**config.mk**
```make
export PLATFORM = ihp-sg13g2
export DESIGN_NAME = digi_ota_trim_ctrl
export DESIGN_NICKNAME = d
export VERILOG_FILES = /design/src/rtl/digi_ota_pkg.sv /design/src/rtl/digi_ota_sync2.sv /design/src/rtl/digi_ota_trim_ctrl.sv
export SDC_FILE = /design/constraint.sdc
export NUM_CORES = 1
export LEC_CHECK = 0
export ABC_AREA = 1
export BUFFER_PORTS_ARGS = -buffer_cell sg13g2_buf_2
export CORE_MARGIN = 17
export CORE_UTILIZATION = 58
export CTS_BUF_LIST = sg13g2_buf_4 sg13g2_buf_8 sg13g2_buf_16
export DETAILED_ROUTE_END_ITERATION = 7
export PLACE_DENSITY = 0.82
export SETUP_SLACK_MARGIN = 0.02
export SLEW_MARGIN = 25
export SYNTH_ARGS = -nofsm -noshare
export SYNTH_HDL_FRONTEND = slang
export SYNTH_SLANG_ARGS = --single-unit
```
**constraint.sdc**
```tcl
create_clock -name clk -period 1.4 [get_ports clk]
set_input_delay 0.14 -clock clk [delete_from_list [all_inputs] [get_ports clk]]
set_output_delay 0.14 -clock clk [all_outputs]
set_load 0.02 [all_outputs]
```
**src/rtl/digi_ota_pkg.sv**
```systemverilog
// digi_ota_pkg: shared constants and types for the digital OTA offset-trim
// calibration controller (digi_ota_trim_ctrl).
// Optional feature macro used by the top: DIGI_OTA_TRIM_MAJORITY_EN.
package digi_ota_pkg;

    // Default build-time configuration.
    localparam int DEFAULT_TRIM_W     = 6;
    localparam int DEFAULT_SETTLE_CYC = 8;
    localparam int DEFAULT_NSAMP      = 3;

    // Calibration FSM state encoding.
    localparam logic [1:0] IDLE   = 2'd0;
    localparam logic [1:0] SETTLE = 2'd1;
    localparam logic [1:0] SAMPLE = 2'd2;
    localparam logic [1:0] DONE   = 2'd3;

    typedef enum logic [1:0] {
        ST_IDLE   = IDLE,
        ST_SETTLE = SETTLE,
        ST_SAMPLE = SAMPLE,
        ST_DONE   = DONE
    } state_e;

    // Midscale trim code (only the MSB set) for a code of width w.
    function automatic int midscale(input int w);
        return 1 << (w - 1);
    endfunction

    // Midscale for the default trim width.
    localparam int DEFAULT_MIDSCALE = 1 << (DEFAULT_TRIM_W - 1);

endpackage

```
**src/rtl/digi_ota_sync2.sv**
```systemverilog
// digi_ota_sync2: two-flop synchroniser for the asynchronous OTA comparator
// output. Synchronous active-high reset clears both stages to 0.
module digi_ota_sync2 (
    input  logic clk,
    input  logic rst,
    input  logic d_i,
    output logic q_o
);

    logic meta_q;
    logic sync_q;

    // Two back-to-back capture stages; the first may go metastable.
    always_ff @(posedge clk) begin
        // NOTE: clocked state uses non-blocking assignments so both stages
        // sample their inputs from before the edge and form a real 2-deep chain.
        if (rst) begin
            meta_q <= 1'b0;
            sync_q <= 1'b0;
        end else begin
            meta_q <= d_i;
            sync_q <= meta_q;
        end
    end

    assign q_o = sync_q;

endmodule

```
**src/rtl/digi_ota_trim_ctrl.sv**
```systemverilog
// digi_ota_trim_ctrl: successive-approximation offset calibration of the
// digital OTA. Shorts the OTA inputs, binary-searches the offset-trim code
// MSB first, and holds the final code until the next calibration.
// Optional feature macro: DIGI_OTA_TRIM_MAJORITY_EN (NSAMP-sample majority
// vote per bit instead of a single sample).
module digi_ota_trim_ctrl
    import digi_ota_pkg::*;
#(
    parameter int TRIM_W     = DEFAULT_TRIM_W,
    parameter int SETTLE_CYC = DEFAULT_SETTLE_CYC,
    parameter int NSAMP      = DEFAULT_NSAMP
) (
    input  logic              clk,
    input  logic              rst,
    input  logic              start,
    input  logic              abort,
    input  logic              cmp_in,
    output logic [TRIM_W-1:0] trim_code,
    output logic              ota_en,
    output logic              cal_mode,
    output logic              busy,
    output logic              done,
    output logic              cal_fail
);

    localparam int CNT_W = $clog2(SETTLE_CYC + 1);
    localparam int IDX_W = $clog2(TRIM_W);
    localparam logic [TRIM_W-1:0] MID = TRIM_W'(midscale(TRIM_W));

    // Reject configurations the datapath cannot support.
    if (SETTLE_CYC < 3) begin : g_chk_settle
        $error("SETTLE_CYC must be >= 3 to cover the synchroniser latency");
    end
    if (TRIM_W < 2) begin : g_chk_trim_w
        $error("TRIM_W must be >= 2");
    end
    if ((NSAMP < 1) || ((NSAMP % 2) == 0)) begin : g_chk_nsamp
        $error("NSAMP must be odd and >= 1");
    end

    // Synchronised comparator; every decision uses this, never cmp_in.
    logic cmp_s;

    digi_ota_sync2 u_sync_cmp (
        .clk (clk),
        .rst (rst),
        .d_i (cmp_in),
        .q_o (cmp_s)
    );

    state_e            state_q,  state_d;
    logic [TRIM_W-1:0] trim_q,   trim_d;
    logic [TRIM_W-1:0] saved_q,  saved_d;
    logic              ota_en_q, ota_en_d;
    logic              en_sv_q,  en_sv_d;
    logic              fail_q,   fail_d;
    logic [IDX_W-1:0]  idx_q,    idx_d;
    logic [CNT_W-1:0]  cnt_q,    cnt_d;

    logic              clear_bit;
    logic              sample_last;
    logic [TRIM_W-1:0] code_upd;

`ifdef DIGI_OTA_TRIM_MAJORITY_EN
    localparam int SAMP_W = $clog2(NSAMP + 1);

    logic [SAMP_W-1:0] samp_cnt_q, samp_cnt_d;
    logic [SAMP_W-1:0] ones_q,     ones_d;
    logic [SAMP_W-1:0] ones_sum;

    // Majority-vote sample counters.
    always_ff @(posedge clk) begin
        if (rst) begin
            samp_cnt_q <= '0;
            ones_q     <= '0;
        end else begin
            samp_cnt_q <= samp_cnt_d;
            ones_q     <= ones_d;
        end
    end
`endif

    // Controller state register.
    always_ff @(posedge clk) begin
        // NOTE: the saved code resets to midscale too, so an abort straight
        // after reset restores a defined code rather than an X.
        if (rst) begin
            state_q  <= ST_IDLE;
            trim_q   <= MID;
            saved_q  <= MID;
            ota_en_q <= 1'b0;
            en_sv_q  <= 1'b0;
            fail_q   <= 1'b0;
            idx_q    <= '0;
            cnt_q    <= '0;
        end else begin
            state_q  <= state_d;
            trim_q   <= trim_d;
            saved_q  <= saved_d;
            ota_en_q <= ota_en_d;
            en_sv_q  <= en_sv_d;
            fail_q   <= fail_d;
            idx_q    <= idx_d;
            cnt_q    <= cnt_d;
        end
    end

    // Next-state logic: search sequencing, bit decision, abort handling.
    always_comb begin
        // NOTE: every variable gets its hold value first, so no path through
        // the case statement can leave one unassigned and infer a latch.
        state_d  = state_q;
        trim_d   = trim_q;
        saved_d  = saved_q;
        ota_en_d = ota_en_q;
        en_sv_d  = en_sv_q;
        fail_d   = fail_q;
        idx_d    = idx_q;
        cnt_d    = cnt_q;

`ifdef DIGI_OTA_TRIM_MAJORITY_EN
        samp_cnt_d  = samp_cnt_q;
        ones_d      = ones_q;
        ones_sum    = ones_q + SAMP_W'(cmp_s);
        sample_last = (samp_cnt_q == SAMP_W'(NSAMP - 1));
        clear_bit   = (ones_sum > SAMP_W'(NSAMP / 2));
`else
        sample_last = 1'b1;
        clear_bit   = cmp_s;
`endif

        // Code after deciding the current bit and trialling the next lower one.
        code_upd = trim_q;
        if (clear_bit) begin
            code_upd[idx_q] = 1'b0;
        end
        if (idx_q != '0) begin
            code_upd[idx_q - IDX_W'(1)] = 1'b1;
        end

        unique case (state_q)
            ST_IDLE: begin
                if (start) begin
                    saved_d  = trim_q;
                    en_sv_d  = ota_en_q;
                    idx_d    = IDX_W'(TRIM_W - 1);
                    trim_d   = MID;
                    ota_en_d = 1'b1;
                    fail_d   = 1'b0;
                    cnt_d    = '0;
                    state_d  = ST_SETTLE;
                end
            end

            ST_SETTLE: begin
`ifdef DIGI_OTA_TRIM_MAJORITY_EN
                samp_cnt_d = '0;
                ones_d     = '0;
`endif
                if (abort) begin
                    trim_d   = saved_q;
                    ota_en_d = en_sv_q;
                    cnt_d    = '0;
                    state_d  = ST_IDLE;
                end else if (cnt_q == CNT_W'(SETTLE_CYC - 1)) begin
                    cnt_d   = '0;
                    state_d = ST_SAMPLE;
                end else begin
                    cnt_d = cnt_q + CNT_W'(1);
                end
            end

            ST_SAMPLE: begin
                if (abort) begin
                    trim_d   = saved_q;
                    ota_en_d = en_sv_q;
                    state_d  = ST_IDLE;
                end else if (!sample_last) begin
`ifdef DIGI_OTA_TRIM_MAJORITY_EN
                    samp_cnt_d = samp_cnt_q + SAMP_W'(1);
                    ones_d     = ones_sum;
`endif
                end else begin
                    trim_d = code_upd;
                    if (idx_q != '0) begin
                        idx_d   = idx_q - IDX_W'(1);
                        state_d = ST_SETTLE;
                    end else begin
                        // Final code on either rail means the trim range ran out.
                        fail_d  = (&code_upd) | ~(|code_upd);
                        state_d = ST_DONE;
                    end
                end
            end

            ST_DONE: begin
                state_d = ST_IDLE;
            end

            default: begin
                state_d = ST_IDLE;
            end
        endcase
    end

    assign trim_code = trim_q;
    assign ota_en    = ota_en_q;
    assign busy      = (state_q == ST_SETTLE) || (state_q == ST_SAMPLE);
    assign cal_mode  = busy;
    assign done      = (state_q == ST_DONE);
    assign cal_fail  = fail_q;

endmodule

```
**ihp-sg13g2_excerpts/config.mk**
```make
# From ihp-sg13g2/config.mk (excerpt)
# The design's config.mk overrides what is set with ?=.
export DONT_USE_CELLS += \
sg13g2_lgcp_1 \
sg13g2_sighold \
sg13g2_slgcp_1 \
sg13g2_dfrbp_2
export IO_PLACER_V ?= Metal2
export IO_PLACER_H ?= Metal3
export MIN_ROUTING_LAYER    ?= Metal2
export MAX_ROUTING_LAYER    ?= Metal5
```
**ihp-sg13g2_excerpts/tech.lef**
```lef
# From ihp-sg13g2/lef/sg13g2_tech.lef (excerpt)
LAYER Metal1
  TYPE ROUTING ;
  DIRECTION HORIZONTAL ;
  PITCH 0.42 ;
  WIDTH 0.16 ;
END Metal1
LAYER Metal2
  TYPE ROUTING ;
  DIRECTION VERTICAL ;
  PITCH 0.48 ;
  WIDTH 0.20 ;
END Metal2
LAYER Metal3
  TYPE ROUTING ;
  DIRECTION HORIZONTAL ;
  PITCH 0.42 ;
  WIDTH 0.20 ;
END Metal3
LAYER Metal4
  TYPE ROUTING ;
  DIRECTION VERTICAL ;
  PITCH 0.48 ;
  WIDTH 0.20 ;
END Metal4
LAYER Metal5
  TYPE ROUTING ;
  DIRECTION HORIZONTAL ;
  PITCH 0.42 ;
  WIDTH 0.20 ;
END Metal5
# From ihp-sg13g2/lef/sg13g2_stdcell.lef (excerpt)
SITE CoreSite
  CLASS CORE ;
  SIZE 0.48 BY 3.78 ;
END CoreSite
```
**ihp-sg13g2_excerpts/setRC.tcl**
```tcl
# From ihp-sg13g2/setRC.tcl (excerpt)
# kohm/um and pF/um, for estimates until the routed wires are extracted.
set_layer_rc -layer Metal2 -resistance 2.53519E-03 -capacitance 1.69121E-04
set_layer_rc -layer Metal3 -resistance 1.54329E-03 -capacitance 1.82832E-04
set_layer_rc -layer Metal4 -resistance 6.31424E-04 -capacitance 1.66454E-04
set_layer_rc -layer Metal5 -resistance 6.84051E-04 -capacitance 8.57431E-05
set_wire_rc -signal -resistance 2.07259E-03 -capacitance 1.73072E-04
set_wire_rc -clock -resistance 2.48603E-03 -capacitance 1.44812E-04
```
**ihp-sg13g2_excerpts/cells.lib**
```liberty
/* Parts of the Liberty data used for synthesis and timing (excerpt, values as in the source).
   Cells: for some kinds of gate, the type with the most total area after synthesis (run 1). Some
   cells of the worst setup path after layout (run 1) are included. Some of that path's arcs have
   their delay table, with only the index points near the path's slews and loads. Further tables are
   examples, with their first few index points only. Other cells, attributes and tables are omitted.
   */
/* ihp-sg13g2/lib/sg13g2_stdcell_typ_1p20V_25C.lib */
library (sg13g2_stdcell_typ_1p20V_25C) {
  delay_model : table_lookup;
  capacitive_load_unit (1,pf);
  leakage_power_unit : "1pW";
  time_unit : "1ns";
  voltage_unit : "1V";
  input_threshold_pct_fall : 50;
  input_threshold_pct_rise : 50;
  nom_temperature : 25;
  nom_voltage : 1.2;
  output_threshold_pct_fall : 50;
  output_threshold_pct_rise : 50;
  slew_lower_threshold_pct_fall : 20;
  slew_lower_threshold_pct_rise : 20;
  slew_upper_threshold_pct_fall : 80;
  slew_upper_threshold_pct_rise : 80;
  operating_conditions (sg13g2_stdcell_typ_1p20V_25C) {
    process : 1;
    temperature : 25;
    voltage : 1.2;
  }
  power_lut_template (POWER_7x7ds1) {
    variable_1 : input_transition_time;
    variable_2 : total_output_net_capacitance;
  }
  lu_table_template (TIMING_DELAY_7x7ds1) {
    variable_1 : input_net_transition;
    variable_2 : total_output_net_capacitance;
  }
  power_lut_template (passive_POWER_7x1ds1) {
    variable_1 : input_transition_time;
  }
  cell (sg13g2_a21oi_1) {
    area : 9.072;
    cell_leakage_power : 114.477;
    pin (Y) {
      direction : "output";
      function : "!((A1*A2)+B1)";
    }
    pin (A1) {
      direction : "input";
      capacitance : 0.00301392;
      rise_capacitance : 0.00298592;
      fall_capacitance : 0.00304192;
    }
    pin (A2) {
      direction : "input";
      capacitance : 0.00304949;
      rise_capacitance : 0.00309582;
      fall_capacitance : 0.00300316;
    }
    pin (B1) {
      direction : "input";
      capacitance : 0.00287829;
      rise_capacitance : 0.0029488;
      fall_capacitance : 0.00280779;
    }
  }
  cell (sg13g2_dfrbpq_1) {
    area : 48.9888;
    cell_leakage_power : 510.516;
    pin (Q) {
      direction : "output";
      function : "IQ";
      timing () {
        related_pin : "CLK";
        timing_sense : non_unate;
        timing_type : rising_edge;
        cell_fall (TIMING_DELAY_7x7ds1) {
          index_1 ("0.0186, 0.0966");
          index_2 ("0.001, 0.0234, 0.039");
          values ( \
            "0.154285, 0.209118, 0.243731", \
            "0.191894, 0.246853, 0.281603" \
          );
        }
      }
    }
    pin (CLK) {
      direction : "input";
      capacitance : 0.00276968;
      rise_capacitance : 0.00296935;
      fall_capacitance : 0.00253673;
      internal_power () {
        rise_power (passive_POWER_7x1ds1) {
          index_1 ("0.0186, 0.0966, 0.174");
          values ( \
            "0.0110468, 0.0106605, 0.0106869" \
          );
        }
      }
    }
    pin (D) {
      direction : "input";
      capacitance : 0.00141962;
      rise_capacitance : 0.00140953;
      fall_capacitance : 0.00142972;
    }
    pin (RESET_B) {
      direction : "input";
      capacitance : 0.00508666;
      rise_capacitance : 0.00509659;
      fall_capacitance : 0.00507838;
    }
    ff (IQ,IQN) {
      clear : "RESET_B'";
      clocked_on : "CLK";
      next_state : "D";
    }
  }
  cell (sg13g2_inv_2) {
    area : 7.2576;
    pin (Y) {
      direction : "output";
      function : "!(A)";
      timing () {
        related_pin : "A";
        timing_sense : negative_unate;
        timing_type : combinational;
        cell_rise (TIMING_DELAY_7x7ds1) {
          index_1 ("0.0186, 0.0966, 0.174");
          index_2 ("0.001, 0.0468");
          values ( \
            "0.0178818, 0.0843021", \
            "0.0336635, 0.126716", \
            "0.0413265, 0.160105" \
          );
        }
      }
    }
    pin (A) {
      direction : "input";
      capacitance : 0.00567488;
      rise_capacitance : 0.0057764;
      fall_capacitance : 0.00557335;
    }
  }
  cell (sg13g2_nand2_1) {
    area : 7.2576;
    cell_leakage_power : 81.2456;
    pin (Y) {
      direction : "output";
      function : "!(A*B)";
      timing () {
        related_pin : "A";
        timing_sense : negative_unate;
        timing_type : combinational;
        cell_fall (TIMING_DELAY_7x7ds1) {
          index_1 ("0.0186, 0.0966");
          index_2 ("0.0234, 0.039");
          values ( \
            "0.124142, 0.187883", \
            "0.165599, 0.230177" \
          );
        }
      }
      internal_power () {
        related_pin : "B";
        rise_power (POWER_7x7ds1) {
          index_1 ("0.0186, 0.0966");
          index_2 ("0.001, 0.0234");
          values ( \
            "0.00191815, 0.00206323", \
            "0.00176814, 0.00192937" \
          );
        }
      }
    }
    pin (A) {
      direction : "input";
      capacitance : 0.00288593;
      rise_capacitance : 0.00292764;
      fall_capacitance : 0.00284422;
    }
    pin (B) {
      direction : "input";
      capacitance : 0.00297812;
      rise_capacitance : 0.00309603;
      fall_capacitance : 0.0028602;
    }
  }
  cell (sg13g2_nor2_1) {
    area : 7.2576;
    pin (Y) {
      direction : "output";
      function : "!(A+B)";
      timing () {
        related_pin : "B";
        timing_sense : negative_unate;
        timing_type : combinational;
        cell_fall (TIMING_DELAY_7x7ds1) {
          index_1 ("0.0186, 0.0966");
          index_2 ("0.001, 0.0234");
          values ( \
            "0.0219387, 0.0737406", \
            "0.0431965, 0.119781" \
          );
        }
      }
    }
    pin (A) {
      direction : "input";
      capacitance : 0.00304068;
      rise_capacitance : 0.00301218;
      fall_capacitance : 0.00306918;
    }
    pin (B) {
      direction : "input";
      capacitance : 0.00291906;
      rise_capacitance : 0.00299277;
      fall_capacitance : 0.00284534;
    }
  }
}
```
The excerpt's cells in the synthesized netlist (run 1).
Cells by type: dfrbpq_1 (number 26, area 1273.7 um^2); nand2_1 (number 36, area 261.3 um^2); a21oi_1 (number 27, area 244.9 um^2); nor2_1 (number 18, area 130.6 um^2); inv_2 (number 3, area 21.8 um^2); other types (18) (number 83, area 729.4 um^2); all cells (number 193, area 2661.7 um^2).

Slew, load and delay along the final worst setup path (run 1). With extracted wires. A load is pins plus wire; the timer also models wire resistance, so a delay can differ from the table's value at that load.

Path type: flip-flop to flip-flop. Clock arrival at the launching flip-flop: 0.1961 ns.

Arcs: dfrbpq_1 (pins CLK -> Q, transitions rise -> fall, wire delay to the input 0.0000 ns, input transition 0.0509 ns, output load 0.0283 pF, arc delay 0.2355 ns); nor2_2 (pins A -> Y, transitions fall -> rise, wire delay to the input 0.0001 ns, input transition 0.0925 ns, output load 0.0136 pF, arc delay 0.1029 ns); nand2_1 (pins A -> Y, transitions rise -> fall, wire delay to the input 0.0001 ns, input transition 0.0762 ns, output load 0.0287 pF, arc delay 0.1766 ns); inv_1 (pins A -> Y, transitions fall -> rise, wire delay to the input 0.0002 ns, input transition 0.1716 ns, output load 0.0277 pF, arc delay 0.1735 ns); nor2_2 (pins A -> Y, transitions rise -> fall, wire delay to the input 0.0005 ns, input transition 0.1398 ns, output load 0.0222 pF, arc delay 0.1046 ns); inv_2 (pins A -> Y, transitions fall -> rise, wire delay to the input 0.0002 ns, input transition 0.0807 ns, output load 0.0043 pF, arc delay 0.0367 ns); o21ai_1 (pins B1 -> Y, transitions rise -> fall, wire delay to the input 0.0000 ns, input transition 0.0278 ns, output load 0.0105 pF, arc delay 0.0742 ns); nor2_2 (pins B -> Y, transitions fall -> rise, wire delay to the input 0.0000 ns, input transition 0.0842 ns, output load 0.0110 pF, arc delay 0.0837 ns); nor2_1 (pins B -> Y, transitions rise -> fall, wire delay to the input 0.0001 ns, input transition 0.0726 ns, output load 0.0034 pF, arc delay 0.0441 ns); nor2_1 (pins B -> Y, transitions fall -> rise, wire delay to the input 0.0000 ns, input transition 0.0400 ns, output load 0.0058 pF, arc delay 0.0707 ns).

Data arrival time: 1.2998 ns. Required time: 1.4722 ns. Slack: 0.1724 ns.

==> summary.txt, run 1 <==
Status
  – Status: completed

Route
  – Via-to-Cell Ratio: 5.552
  – Drt initial violations: 120
  – Total Wirelength: 4441 µm
  – # DRC: 0
  – Post-DR wirelength/cell: between 15 and 20 µm
  – Routed wl Metal4: 154 µm
  – TritonRoute pass-1 iters: 4
  – Total number of vias: approximately 1300
  – Metal2 wire length: 2433 µm
  – Post-route ant nets: 0
  – Metal3 WL post-DR: 1852 µm

STA
  – Worst rel slew slack: between 80 and 90%
  – Final Cycle Share: around 90%
  – Crit path time final: around 1.2 ns
  – Slew @ Worst Pin: 0.3315 ns
  – Hold Vio Cnt, Final: 0
  – Fmax: about 0.81 GHz
  – Hold WS: 0.09589 ns
  – Clock skew: around 0.0062 ns
  – Setup slack after layout: 0.1724 ns
  – RSZ-0062 raised after global routing: no
  – Setup-failing EPs final: 0
  – Fin Setup TNS: 0 ns
  – Pins over their fanout limit: 0
  – Pins Over Slew Limit: 0

Logic synthesis
  – #FFs+latches synth: 26
  – Synth area leaders: dfrbpq_1, nand2_1, a21oi_1
  – Mapped Area: 0.002662 mm²
  – Synth area leader: dfrbpq_1
  – Post-synth top area share: approximately 48%
  – Yosys warns: 1
  – Post-Syn Instances: 193
  – Sequential fraction of the synthesis area: 47.85%
  – Syn avg cell area: 13.79 µm²
  – Number of distinct library cells after synthesis: 23

GRT
  – Initial antenna violation count: 0
  – First-pass GRT wire length: 7639 µm
  – Largest net degree at the start of global routing: 9
  – GRT Total Usage: 6.461%
  – Number of global-route vias before repair: 1348
  – Total congestion overflow: 0

Min path
  – HP Class: in -> reg
  – Hold Path Origin: cmp_in
  – Hold EP: u_sync_cmp.meta_q$_SDFF_PP0_
  – Cell depth of the worst min-delay path: 2

Power and ir drop
  – Clock power frac: 18.5%
  – VDD IR max: 3978 µV
  – Sw power: 319.6 µW
  – Int Pwr: 1262 µW
  – Comb power frac: roughly an eighth
  – Switching part of the total power: 20.20%
  – Sequential share of power: 68.9%
  – Power Density: ~520 mW/mm²
  – P_leak: 0.09134 µW

Placement
  – I/O Buffers: 15
  – Post-Place Worst Slack: 0.2050 ns
  – Placed Area: 0.002954 mm²
  – Final HPWL DP: 3562 µm
  – Routability cong.: 0.5003

Layout
  – Final nets: 244
  – Antenna cells: 0
  – # fillers: 220
  – Layout area overhead: 14.18%
  – Post-route design area: between 0.003 and 0.004 mm²
  – Final core occ: 70.38%
  – Register area: 0.001274 mm²
  – Multi-input gate area: 0.001161 mm²
  – Share of cells above drive strength 1: 14.64%

Setup path
  – RR Startpoint: state_q[1]$_SDFFE_PP0P_
  – Startpoint types: register
  – CP Class: reg -> reg
  – RR Endpoint: state_q[1]$_SDFFE_PP0P_
  – CP Capture Type: register
  – R2R Setup Slk: ~0.17 ns
  – Critical Path Fanout Max: 6
  – Worst r2r path cells: 9
  – Worst EP arrival: 1.30 ns
  – Required time of the worst setup path: between 1 and 1.5 ns

Clock tree
  – Clk sink count: 26
  – Later-pin clock latency in the skew report: approximately 0.2 ns
  – CTS H-tree lvls: 2
  – Clock slew at reported path FFs: 0.05 ns
  – TritonCTS Buffers: 5
  – Post CTS Setup Buffer Count: 0
  – CTS tree: built
  – CTS root buf: buf_4
  – Clock Path Buffers: 2

Floorplan
  – DIE HEIGHT: 101.7 µm
  – # Taps: 0
  – Placeable core area: around 0.0043 mm²
  – Die Area: about 0.010 mm²
  – Die X: 101.7 µm
  – Row cnt: 17
  – I/O pin cnt: 16
  – Initial core utilization: between 60% and 70%

Job
  – Max-Cap Viols: 0
[cell usage after synthesis (all sizes together)]
library cell  instances
o21ai                19
xor2                  1
nand4                 1
a21oi                29
a221oi                4
inv                  28
dfrbpq               26
nand2b                3
tiehi                 1
nor3                  3
nand2                37
nor2b                 4
buf                   6
nand3                 7
nor2                 24
[how the worst max path moves through the flow]
stage	startpoint	end	slack [ns]	cells past startpoint
after CTS	state_q[1]$_SDFFE_PP0P_	state_q[1]$_SDFFE_PP0P_	0.18	9
final	state_q[1]$_SDFFE_PP0P_	state_q[1]$_SDFFE_PP0P_	0.17	9
after global placement	state_q[1]$_SDFFE_PP0P_	state_q[1]$_SDFFE_PP0P_	0.25	9
after floorplan	state_q[0]$_SDFFE_PP0P_	cal_fail$_SDFFE_PP0P_	0.44	8
after detailed placement	state_q[1]$_SDFFE_PP0P_	state_q[1]$_SDFFE_PP0P_	0.20	9
after global routing	state_q[1]$_SDFFE_PP0P_	state_q[1]$_SDFFE_PP0P_	0.04	9
[layout make-up]
cell class,instances,share of cell area [%]
flip-flops and latches,26,41.91
multi-input cells,132,38.21
tie cells,26,6.209
repair buffers,20,5.731
inverters,28,5.194
clock buffers,5,2.388
clock inverters,2,0.3582
[critical path, cell delays in order (launching register included)]
cell,delay [ns]
dfrbpq_1,0.24
nor2_2,0.10
nand2_1,0.18
inv_1,0.17
nor2_2,0.10
inv_2,0.04
o21ai_1,0.07
nor2_2,0.08
nor2_1,0.04
nor2_1,0.07
[kinds of logic (layout without fill, tap and decap cells)]
kind of cell	after synthesis	in the layout	synth area share [%]
AO/OA/AOI/OAI	52	52	18.95
XOR/XNOR	1	1	0.5453
other	1	26	0.2727
buffers and inverters	34	55	8.248
flip-flops	26	26	47.85
AND/OR/NAND/NOR	79	79	24.13
[metal layers]
layer	global-route usage (%)	share of wire (%)
Metal5	0	0
Metal4	0.1887	3.5
Metal3	9.215	42
Metal2	17.69	55
[registers in the layout, summed over array words and instances (netlist names)]
signal	cells
saved_q	6
ota_en	1
trim_code	6
cal_fail	1
state_q	2
u_sync_cmp.q_o	1
u_sync_cmp.meta_q	1
en_sv_q	1
cnt_q	4
idx_q	3
[power by group through the flow]
stage	sequential [µW]	combinational, µW	clock, µW
floorplan	1100	142	0
global placement	1100	190	0
detailed placement	1100	198	0
CTS	1090	199	306
global route	1090	228	334
finish	1090	201	292
[repair_timing]
item | CTS | global route
gates resized for setup | 0 | 1
hold buffers | 0 | 0
endpoints found under the setup margin | 0 | 1
[cells in the final DEF (no fill, tap or decap)]
| cell | n |
|---|---|
| nand3_1 | 7 |
| buf_4 | 5 |
| nor2b_2 | 1 |
| nor2b_1 | 3 |
| nor2_1 | 18 |
| xor2_1 | 1 |
| nand2_1 | 36 |
| a21oi_1 | 27 |
| nand4_1 | 1 |
| nor2_2 | 6 |
| inv_1 | 27 |
| buf_1 | 4 |
| buf_2 | 16 |
| inv_2 | 3 |
| dfrbpq_1 | 26 |
| o21ai_1 | 19 |
| nand2_2 | 1 |
| nand2b_2 | 1 |
| a21oi_2 | 2 |
| nand2b_1 | 2 |
| a221oi_1 | 4 |
| tiehi | 26 |
| nor3_1 | 3 |
[per-stage QoR]
stage          power [µW]  cells
2_1_floorplan        1243    218
3_3_place_gp         1290    232
4_1_cts              1593    239
6_report             1582    239
3_5_place_dp         1300    232
5_1_grt              1654    239
Note: power is estimated with default switching activity, not from simulation.
==> run 2: changes to the inputs <==
Settings changed: RECOVER_POWER set to 25.
==> run 2 against run 1 <==
Against the previous run: critical endpoint unchanged; highest routed layer unchanged; design area fell by 0.48%; final cell count did not move; count of clock-buffer cells in the layout did not move; clock power barely moved; first-iteration DRC count fell by 7.5%; maximum frequency fell by 0.26%.
==> summary.txt, run 2 (synthesized netlist as in run 1, its figures left out) <==
Status
  – Status: completed (unchanged)

Setup path
  – Worst r2r path cells: 9 (unchanged)
  – CP max stage cell: dfrbpq_1 (unchanged)
  – Critical path's largest stage delay: 0.24 ns (about the same)
  – R2R Setup Slk: 0.17 ns (about the same)
  – CP Class: reg -> reg (unchanged)
  – Startpoint types: register (unchanged)
  – RR Endpoint: state_q[1]$_SDFFE_PP0P_ (unchanged)
  – RR Startpoint: state_q[1]$_SDFFE_PP0P_ (unchanged)
  – Required time of the worst setup path: 1.47 ns (about the same)
  – CP Cell Sequence: nor2_2 > nand2_1 > inv_1 > nor2_2 > inv_2 > o21ai_1 > nor2_2 > nor2_1 > nor2_1 (unchanged)
  – Worst EP arrival: 1.30 ns (about the same)
  – Critical Path Fanout Max: 6 (unchanged)
  – CP Capture Type: register (unchanged)
  – Cell mode on critical path: nor2_2 (unchanged)
  – Worst setup startpoint: state_q[1]$_SDFFE_PP0P_ (unchanged)

Route
  – Post-route ant nets: 0 (unchanged)
  – Total number of vias: 1331 (was 1327)
  – Max layer used: Metal4 (unchanged)
  – # DRC: 0 (unchanged)
  – Drt initial violations: 111 (was 120)
  – Routed wl Metal4: 167 µm (was 154 µm)
  – Via-to-Cell Ratio: 5.569 (was 5.552)
  – Total Wirelength: 4444 µm (was 4441 µm)
  – TritonRoute pass-1 iters: 4 (unchanged)
  – Metal2 wire length: 2403 µm (was 2433 µm)
  – Post-DR wirelength/cell: 18.59 µm (was 18.58 µm)
  – Metal3 WL post-DR: 1873 µm (was 1852 µm)

STA
  – Setup-failing EPs final: 0 (unchanged)
  – Fin Setup TNS: 0 ns (unchanged)
  – Crit path time final: 1.231 ns (was 1.228 ns)
  – Pins Over Slew Limit: 0 (unchanged)
  – Hold Vio Cnt, Final: 0 (unchanged)
  – Pins over their fanout limit: 0 (unchanged)
  – Final Cycle Share: 87.92% (was 87.69%)
  – Worst rel slew slack: 87.11% (was 86.78%)
  – Slew @ Worst Pin: 0.3232 ns (was 0.3315 ns)
  – Clock skew: 0.006418 ns (was 0.006157 ns)
  – Fmax: 0.8124 GHz (was 0.8146 GHz)
  – RSZ-0062 raised after global routing: no (unchanged)

Power and ir drop
  – P_leak: 0.09108 µW (was 0.09134 µW)
  – VDD IR max: 3972 µV (was 3978 µV)
  – Power Density: 522.0 mW/mm² (was 520.6 mW/mm²)

GRT
  – First-pass GRT wire length: 7639 µm (unchanged)
  – Total congestion overflow: 0 (unchanged)
  – Initial antenna violation count: 0 (unchanged)
  – Largest net degree at the start of global routing: 9 (unchanged)
  – Number of global-route vias before repair: 1348 (unchanged)
  – GRT Total Usage: 6.461% (unchanged)

Floorplan
  – DIE HEIGHT: 101.7 µm (unchanged)
  – Placeable core area: 0.004318 mm² (unchanged)
  – Initial core utilization: 61.64% (unchanged)
  – Die Area: 0.01035 mm² (unchanged)
  – Row cnt: 17 (unchanged)
  – # Taps: 0 (unchanged)
  – Die X: 101.7 µm (unchanged)
  – I/O pin cnt: 16 (unchanged)

Layout
  – Antenna cells: 0 (unchanged)
  – Final nets: 244 (unchanged)
  – Share of cells above drive strength 1: 11.30% (was 14.64%)
  – Commonest non-fill, non-tap cell in the layout: nand2_1 (unchanged)
  – Layout area overhead: 13.63% (was 14.18%)
  – Commonest non-fill, non-tap cells in the layout: nand2_1, inv_1, a21oi_1 (unchanged)
  – Post-route design area: 0.003025 mm² (was 0.003039 mm²)

Clock tree
  – TritonCTS Buffers: 5 (unchanged)
  – CTS H-tree lvls: 2 (unchanged)
  – Post CTS Setup Buffer Count: 0 (unchanged)
  – CTS tree: built (unchanged)
  – Clock Path Buffers: 2 (unchanged)
  – CTS root buf: buf_4 (unchanged)
  – Clk sink count: 26 (unchanged)
  – Clock slew at reported path FFs: 0.05 ns (about the same)
  – Later-pin clock latency in the skew report: 0.20 ns (about the same)

Job
  – Max-Cap Viols: 0 (unchanged)

Min path
  – Hold EP: u_sync_cmp.meta_q$_SDFF_PP0_ (unchanged)
  – Hold Path Origin: cmp_in (unchanged)
  – HP Class: in -> reg (unchanged)
  – Cell depth of the worst min-delay path: 2 (unchanged)

Placement
  – I/O Buffers: 15 (unchanged)
  – Routability cong.: 0.5003 (unchanged)
  – Placed Area: 0.002954 mm² (unchanged)
  – Final HPWL DP: 3562 µm (unchanged)
## run 2: stage by stage
| stage | instances | total power [µW] | setup WS [ns] | util [%] | hold slack, ns |
|---|---|---|---|---|---|
| finish | 239 | 1579 | 0.1691 | 70.04 | 0.09638 |
| global route | 239 | 1651 | 0.04309 | 70.04 | 0.07805 |
| CTS | 239 | 1593 | 0.1788 | 70.34 | 0.08424 |
| detailed placement | 232 | 1300 | 0.2050 | 68.40 | 0.2547 |
| global placement | 232 | 1290 | 0.2477 | 68.40 | 0.2493 |
| floorplan | 218 | 1243 | 0.4384 | - | 0.2301 |
## run 2: report_power, final
group          internal, µW  total (µW)  switching, µW
Clock                   136         292            156
Combinational          65.8         197            131
Sequential             1060        1090           32.5
## run 2: area by class of cell
class / instances / area, µm²
clock buffer: 5 / 72.58
clock inverter: 2 / 10.89
inverter: 28 / 157.9
tie: 26 / 188.7
sequential: 26 / 1274
fill: 224 / 1294
timing repair buffer: 20 / 159.7
multi-input combinational: 132 / 1161
## run 2: worst max-delay path: cells and delay by family, from the launching register on
kind,cells,cell delay (ns)
buffers and inverters,2,0.21
AND/OR/NAND/NOR,6,0.58
flip-flops,1,0.24
AO/OA/AOI/OAI,1,0.08
## run 2: worst max-delay path by stage
stage                     cells after the start  slack (ns)                      end
after detailed placement                      9        0.20  state_q[1]$_SDFFE_PP0P_
after global placement                        9        0.25  state_q[1]$_SDFFE_PP0P_
after CTS                                     9        0.18  state_q[1]$_SDFFE_PP0P_
after floorplan                               8        0.44    cal_fail$_SDFFE_PP0P_
final                                         9        0.17  state_q[1]$_SDFFE_PP0P_
after global routing                          9        0.04  state_q[1]$_SDFFE_PP0P_
## run 2: per-layer routing
layer / GRT usage, % / up-vias
Metal4: 0.1887 / 0
Metal3: 9.215 / 30
Metal5: 0 / -
Metal2: 17.69 / 589
Metal1: - / 712
## run 2: repair_timing
item                       CTS  global route
resized for setup            0             1
hold buffers                 0             0
setup endpoints to repair    0             1
==> run 3: changes to the inputs <==
Settings changed: RECOVER_POWER 25 to 50.
==> run 3 against run 2 <==
Against the previous run: global-route usage stayed put; register-to-register slack is essentially flat; sequential power is essentially flat; final cell count is the same; critical path depth unchanged; first-iteration DRC count grew 3.6%.
==> summary.txt, run 3 (synthesized netlist as in run 1, its figures left out) <==
STA
  – Final Cycle Share: 87.10% (was 87.92%)
  – Clock skew: 0.006382 ns (was 0.006418 ns)
  – Fmax: 0.8201 GHz (was 0.8124 GHz)
  – Setup-failing EPs final: 0 (unchanged)
  – Setup slack after layout: 0.1806 ns (was 0.1691 ns)
  – Hold Vio Cnt, Final: 0 (unchanged)
  – Pins Over Slew Limit: 0 (unchanged)
  – Worst rel slew slack: 87.04% (was 87.11%)
  – Fin Setup TNS: 0 ns (unchanged)
  – Slew @ Worst Pin: 0.3250 ns (was 0.3232 ns)
  – Crit path time final: 1.219 ns (was 1.231 ns)
  – RSZ-0062 raised after global routing: no (unchanged)
  – Pins over their fanout limit: 0 (unchanged)

Route
  – Total number of vias: 1322 (was 1331)
  – # DRC: 0 (unchanged)
  – Total Wirelength: 4449 µm (was 4444 µm)
  – Post-route ant nets: 0 (unchanged)
  – Post-DR wirelength/cell: 18.62 µm (was 18.59 µm)
  – Via-to-Cell Ratio: 5.531 (was 5.569)
  – Drt initial violations: 115 (was 111)
  – TritonRoute pass-1 iters: 4 (unchanged)

Setup path
  – CP Class: reg -> reg (unchanged)
  – Worst setup startpoint: state_q[1]$_SDFFE_PP0P_ (unchanged)
  – Critical path's largest stage delay: 0.24 ns (about the same)
  – CP max stage cell: dfrbpq_1 (unchanged)
  – RR Startpoint: state_q[1]$_SDFFE_PP0P_ (unchanged)
  – Required time of the worst setup path: 1.47 ns (about the same)
  – CP Capture Type: register (unchanged)
  – Worst EP arrival: 1.29 ns (was 1.30 ns)
  – CP Cell Sequence: nor2_2 > nand2_1 > inv_1 > nor2_2 > inv_2 > o21ai_1 > nor2_2 > nand2_2 > a21oi_2 (was nor2_2 > nand2_1 > inv_1 > nor2_2 > inv_2 > o21ai_1 > nor2_2 > nor2_1 > nor2_1)
  – Critical Path Fanout Max: 6 (unchanged)
  – Startpoint types: register (unchanged)
  – Cell mode on critical path: nor2_2 (unchanged)

Floorplan
  – I/O pin cnt: 16 (unchanged)
  – Die X: 101.7 µm (unchanged)
  – # Taps: 0 (unchanged)
  – Initial core utilization: 61.64% (unchanged)
  – Row cnt: 17 (unchanged)
  – Placeable core area: 0.004318 mm² (unchanged)
  – DIE HEIGHT: 101.7 µm (unchanged)
  – Die Area: 0.01035 mm² (unchanged)

Clock tree
  – Clock slew at reported path FFs: 0.05 ns (about the same)
  – Gates resized, CTS repair: 0 (unchanged)
  – CTS tree: built (unchanged)
  – CTS H-tree lvls: 2 (unchanged)
  – TritonCTS Buffers: 5 (unchanged)
  – Post CTS Setup Buffer Count: 0 (unchanged)
  – Clock Path Buffers: 2 (unchanged)
  – CTS root buf: buf_4 (unchanged)
  – Clk sink count: 26 (unchanged)
  – Later-pin clock latency in the skew report: 0.20 ns (about the same)
  – Hold_buf cts: 0 (unchanged)

Layout
  – Share of cells above drive strength 1: 9.623% (was 11.30%)
  – Layout area overhead: 13.36% (was 13.63%)
  – Antenna cells: 0 (unchanged)
  – Commonest non-fill, non-tap cells in the layout: nand2_1, inv_1, a21oi_1 (unchanged)
  – Final nets: 244 (unchanged)
  – Commonest non-fill, non-tap cell in the layout: nand2_1 (unchanged)
  – Non-Filler Instances: 239 (unchanged)

GRT
  – Initial antenna violation count: 0 (unchanged)
  – First-pass GRT wire length: 7639 µm (unchanged)
  – Total congestion overflow: 0 (unchanged)
  – Number of global-route vias before repair: 1348 (unchanged)
  – GRT Total Usage: 6.461% (unchanged)
  – Largest net degree at the start of global routing: 9 (unchanged)

Status
  – Status: completed (unchanged)

Job
  – Max-Cap Viols: 0 (unchanged)

Placement
  – Routability cong.: 0.5003 (unchanged)
  – Placed insts: 232 (unchanged)
  – Post-Place Worst Slack: 0.2050 ns (unchanged)
  – I/O Buffers: 15 (unchanged)
  – Final HPWL DP: 3562 µm (unchanged)

Power and ir drop
  – Power Density: 522.7 mW/mm² (was 522.0 mW/mm²)
  – VDD IR max: 3954 µV (was 3972 µV)
  – P_leak: 0.09117 µW (was 0.09108 µW)

Min path
  – Hold Path Origin: cmp_in (unchanged)
  – HP Class: in -> reg (unchanged)
==> run 3: worst paths after layout <==
kind,endpoint,slack [ns],cells past startpoint
max,cal_fail$_SDFFE_PP0P_,0.18,9
min,u_sync_cmp.meta_q$_SDFF_PP0_,0.1,2
max reg2reg,cal_fail$_SDFFE_PP0P_,0.18,9
min reg2reg,u_sync_cmp.q_o$_SDFF_PP0_,0.26,1
==> run 3: cell type report <==
type	count	area, µm²
clock buffers	5	72.58
clock inverters	2	10.89
fillers	225	1301
inverters	28	157.9
multi-input cells	132	1161
flip-flops and latches	26	1274
tie cells	26	188.7
repair buffers	20	152.4
==> run 3: power by group <==
part | switching (µW) | internal, µW | total (µW)
Clock | 156 | 136 | 292
Combinational | 131 | 64.3 | 195
Sequential | 32.4 | 1060 | 1090
Total | 319 | 1260 | 1580
==> run 3: per-stage QoR <==
step | power (µW) | hold slack, ns | utilization, % | instance area, µm²
4_1_cts | 1593 | 0.08424 | 70.34 | 3037
2_1_floorplan | 1243 | 0.2301 | - | 2843
3_5_place_dp | 1300 | 0.2547 | 68.40 | 2954
3_3_place_gp | 1290 | 0.2493 | 68.40 | 2954
5_1_grt | 1650 | 0.07805 | 69.87 | 3017
6_report | 1577 | 0.09695 | 69.87 | 3017
==> run 3: critical path: cells and delay by family, from the launching register on <==
kind,cells,cell delay (ns)
DFF,1,0.24
and+or+nand+nor,5,0.52
AOI/OAI and AO/OA,2,0.13
buffers and inverters,2,0.21
==> run 3: per-layer routing <==
metal	vias up	global-route usage, %	wire length, µm
Metal3	28	9.215	1885
Metal1	711	-	-
Metal4	0	0.1887	184
Metal2	583	17.69	2379
Metal5	-	0	0
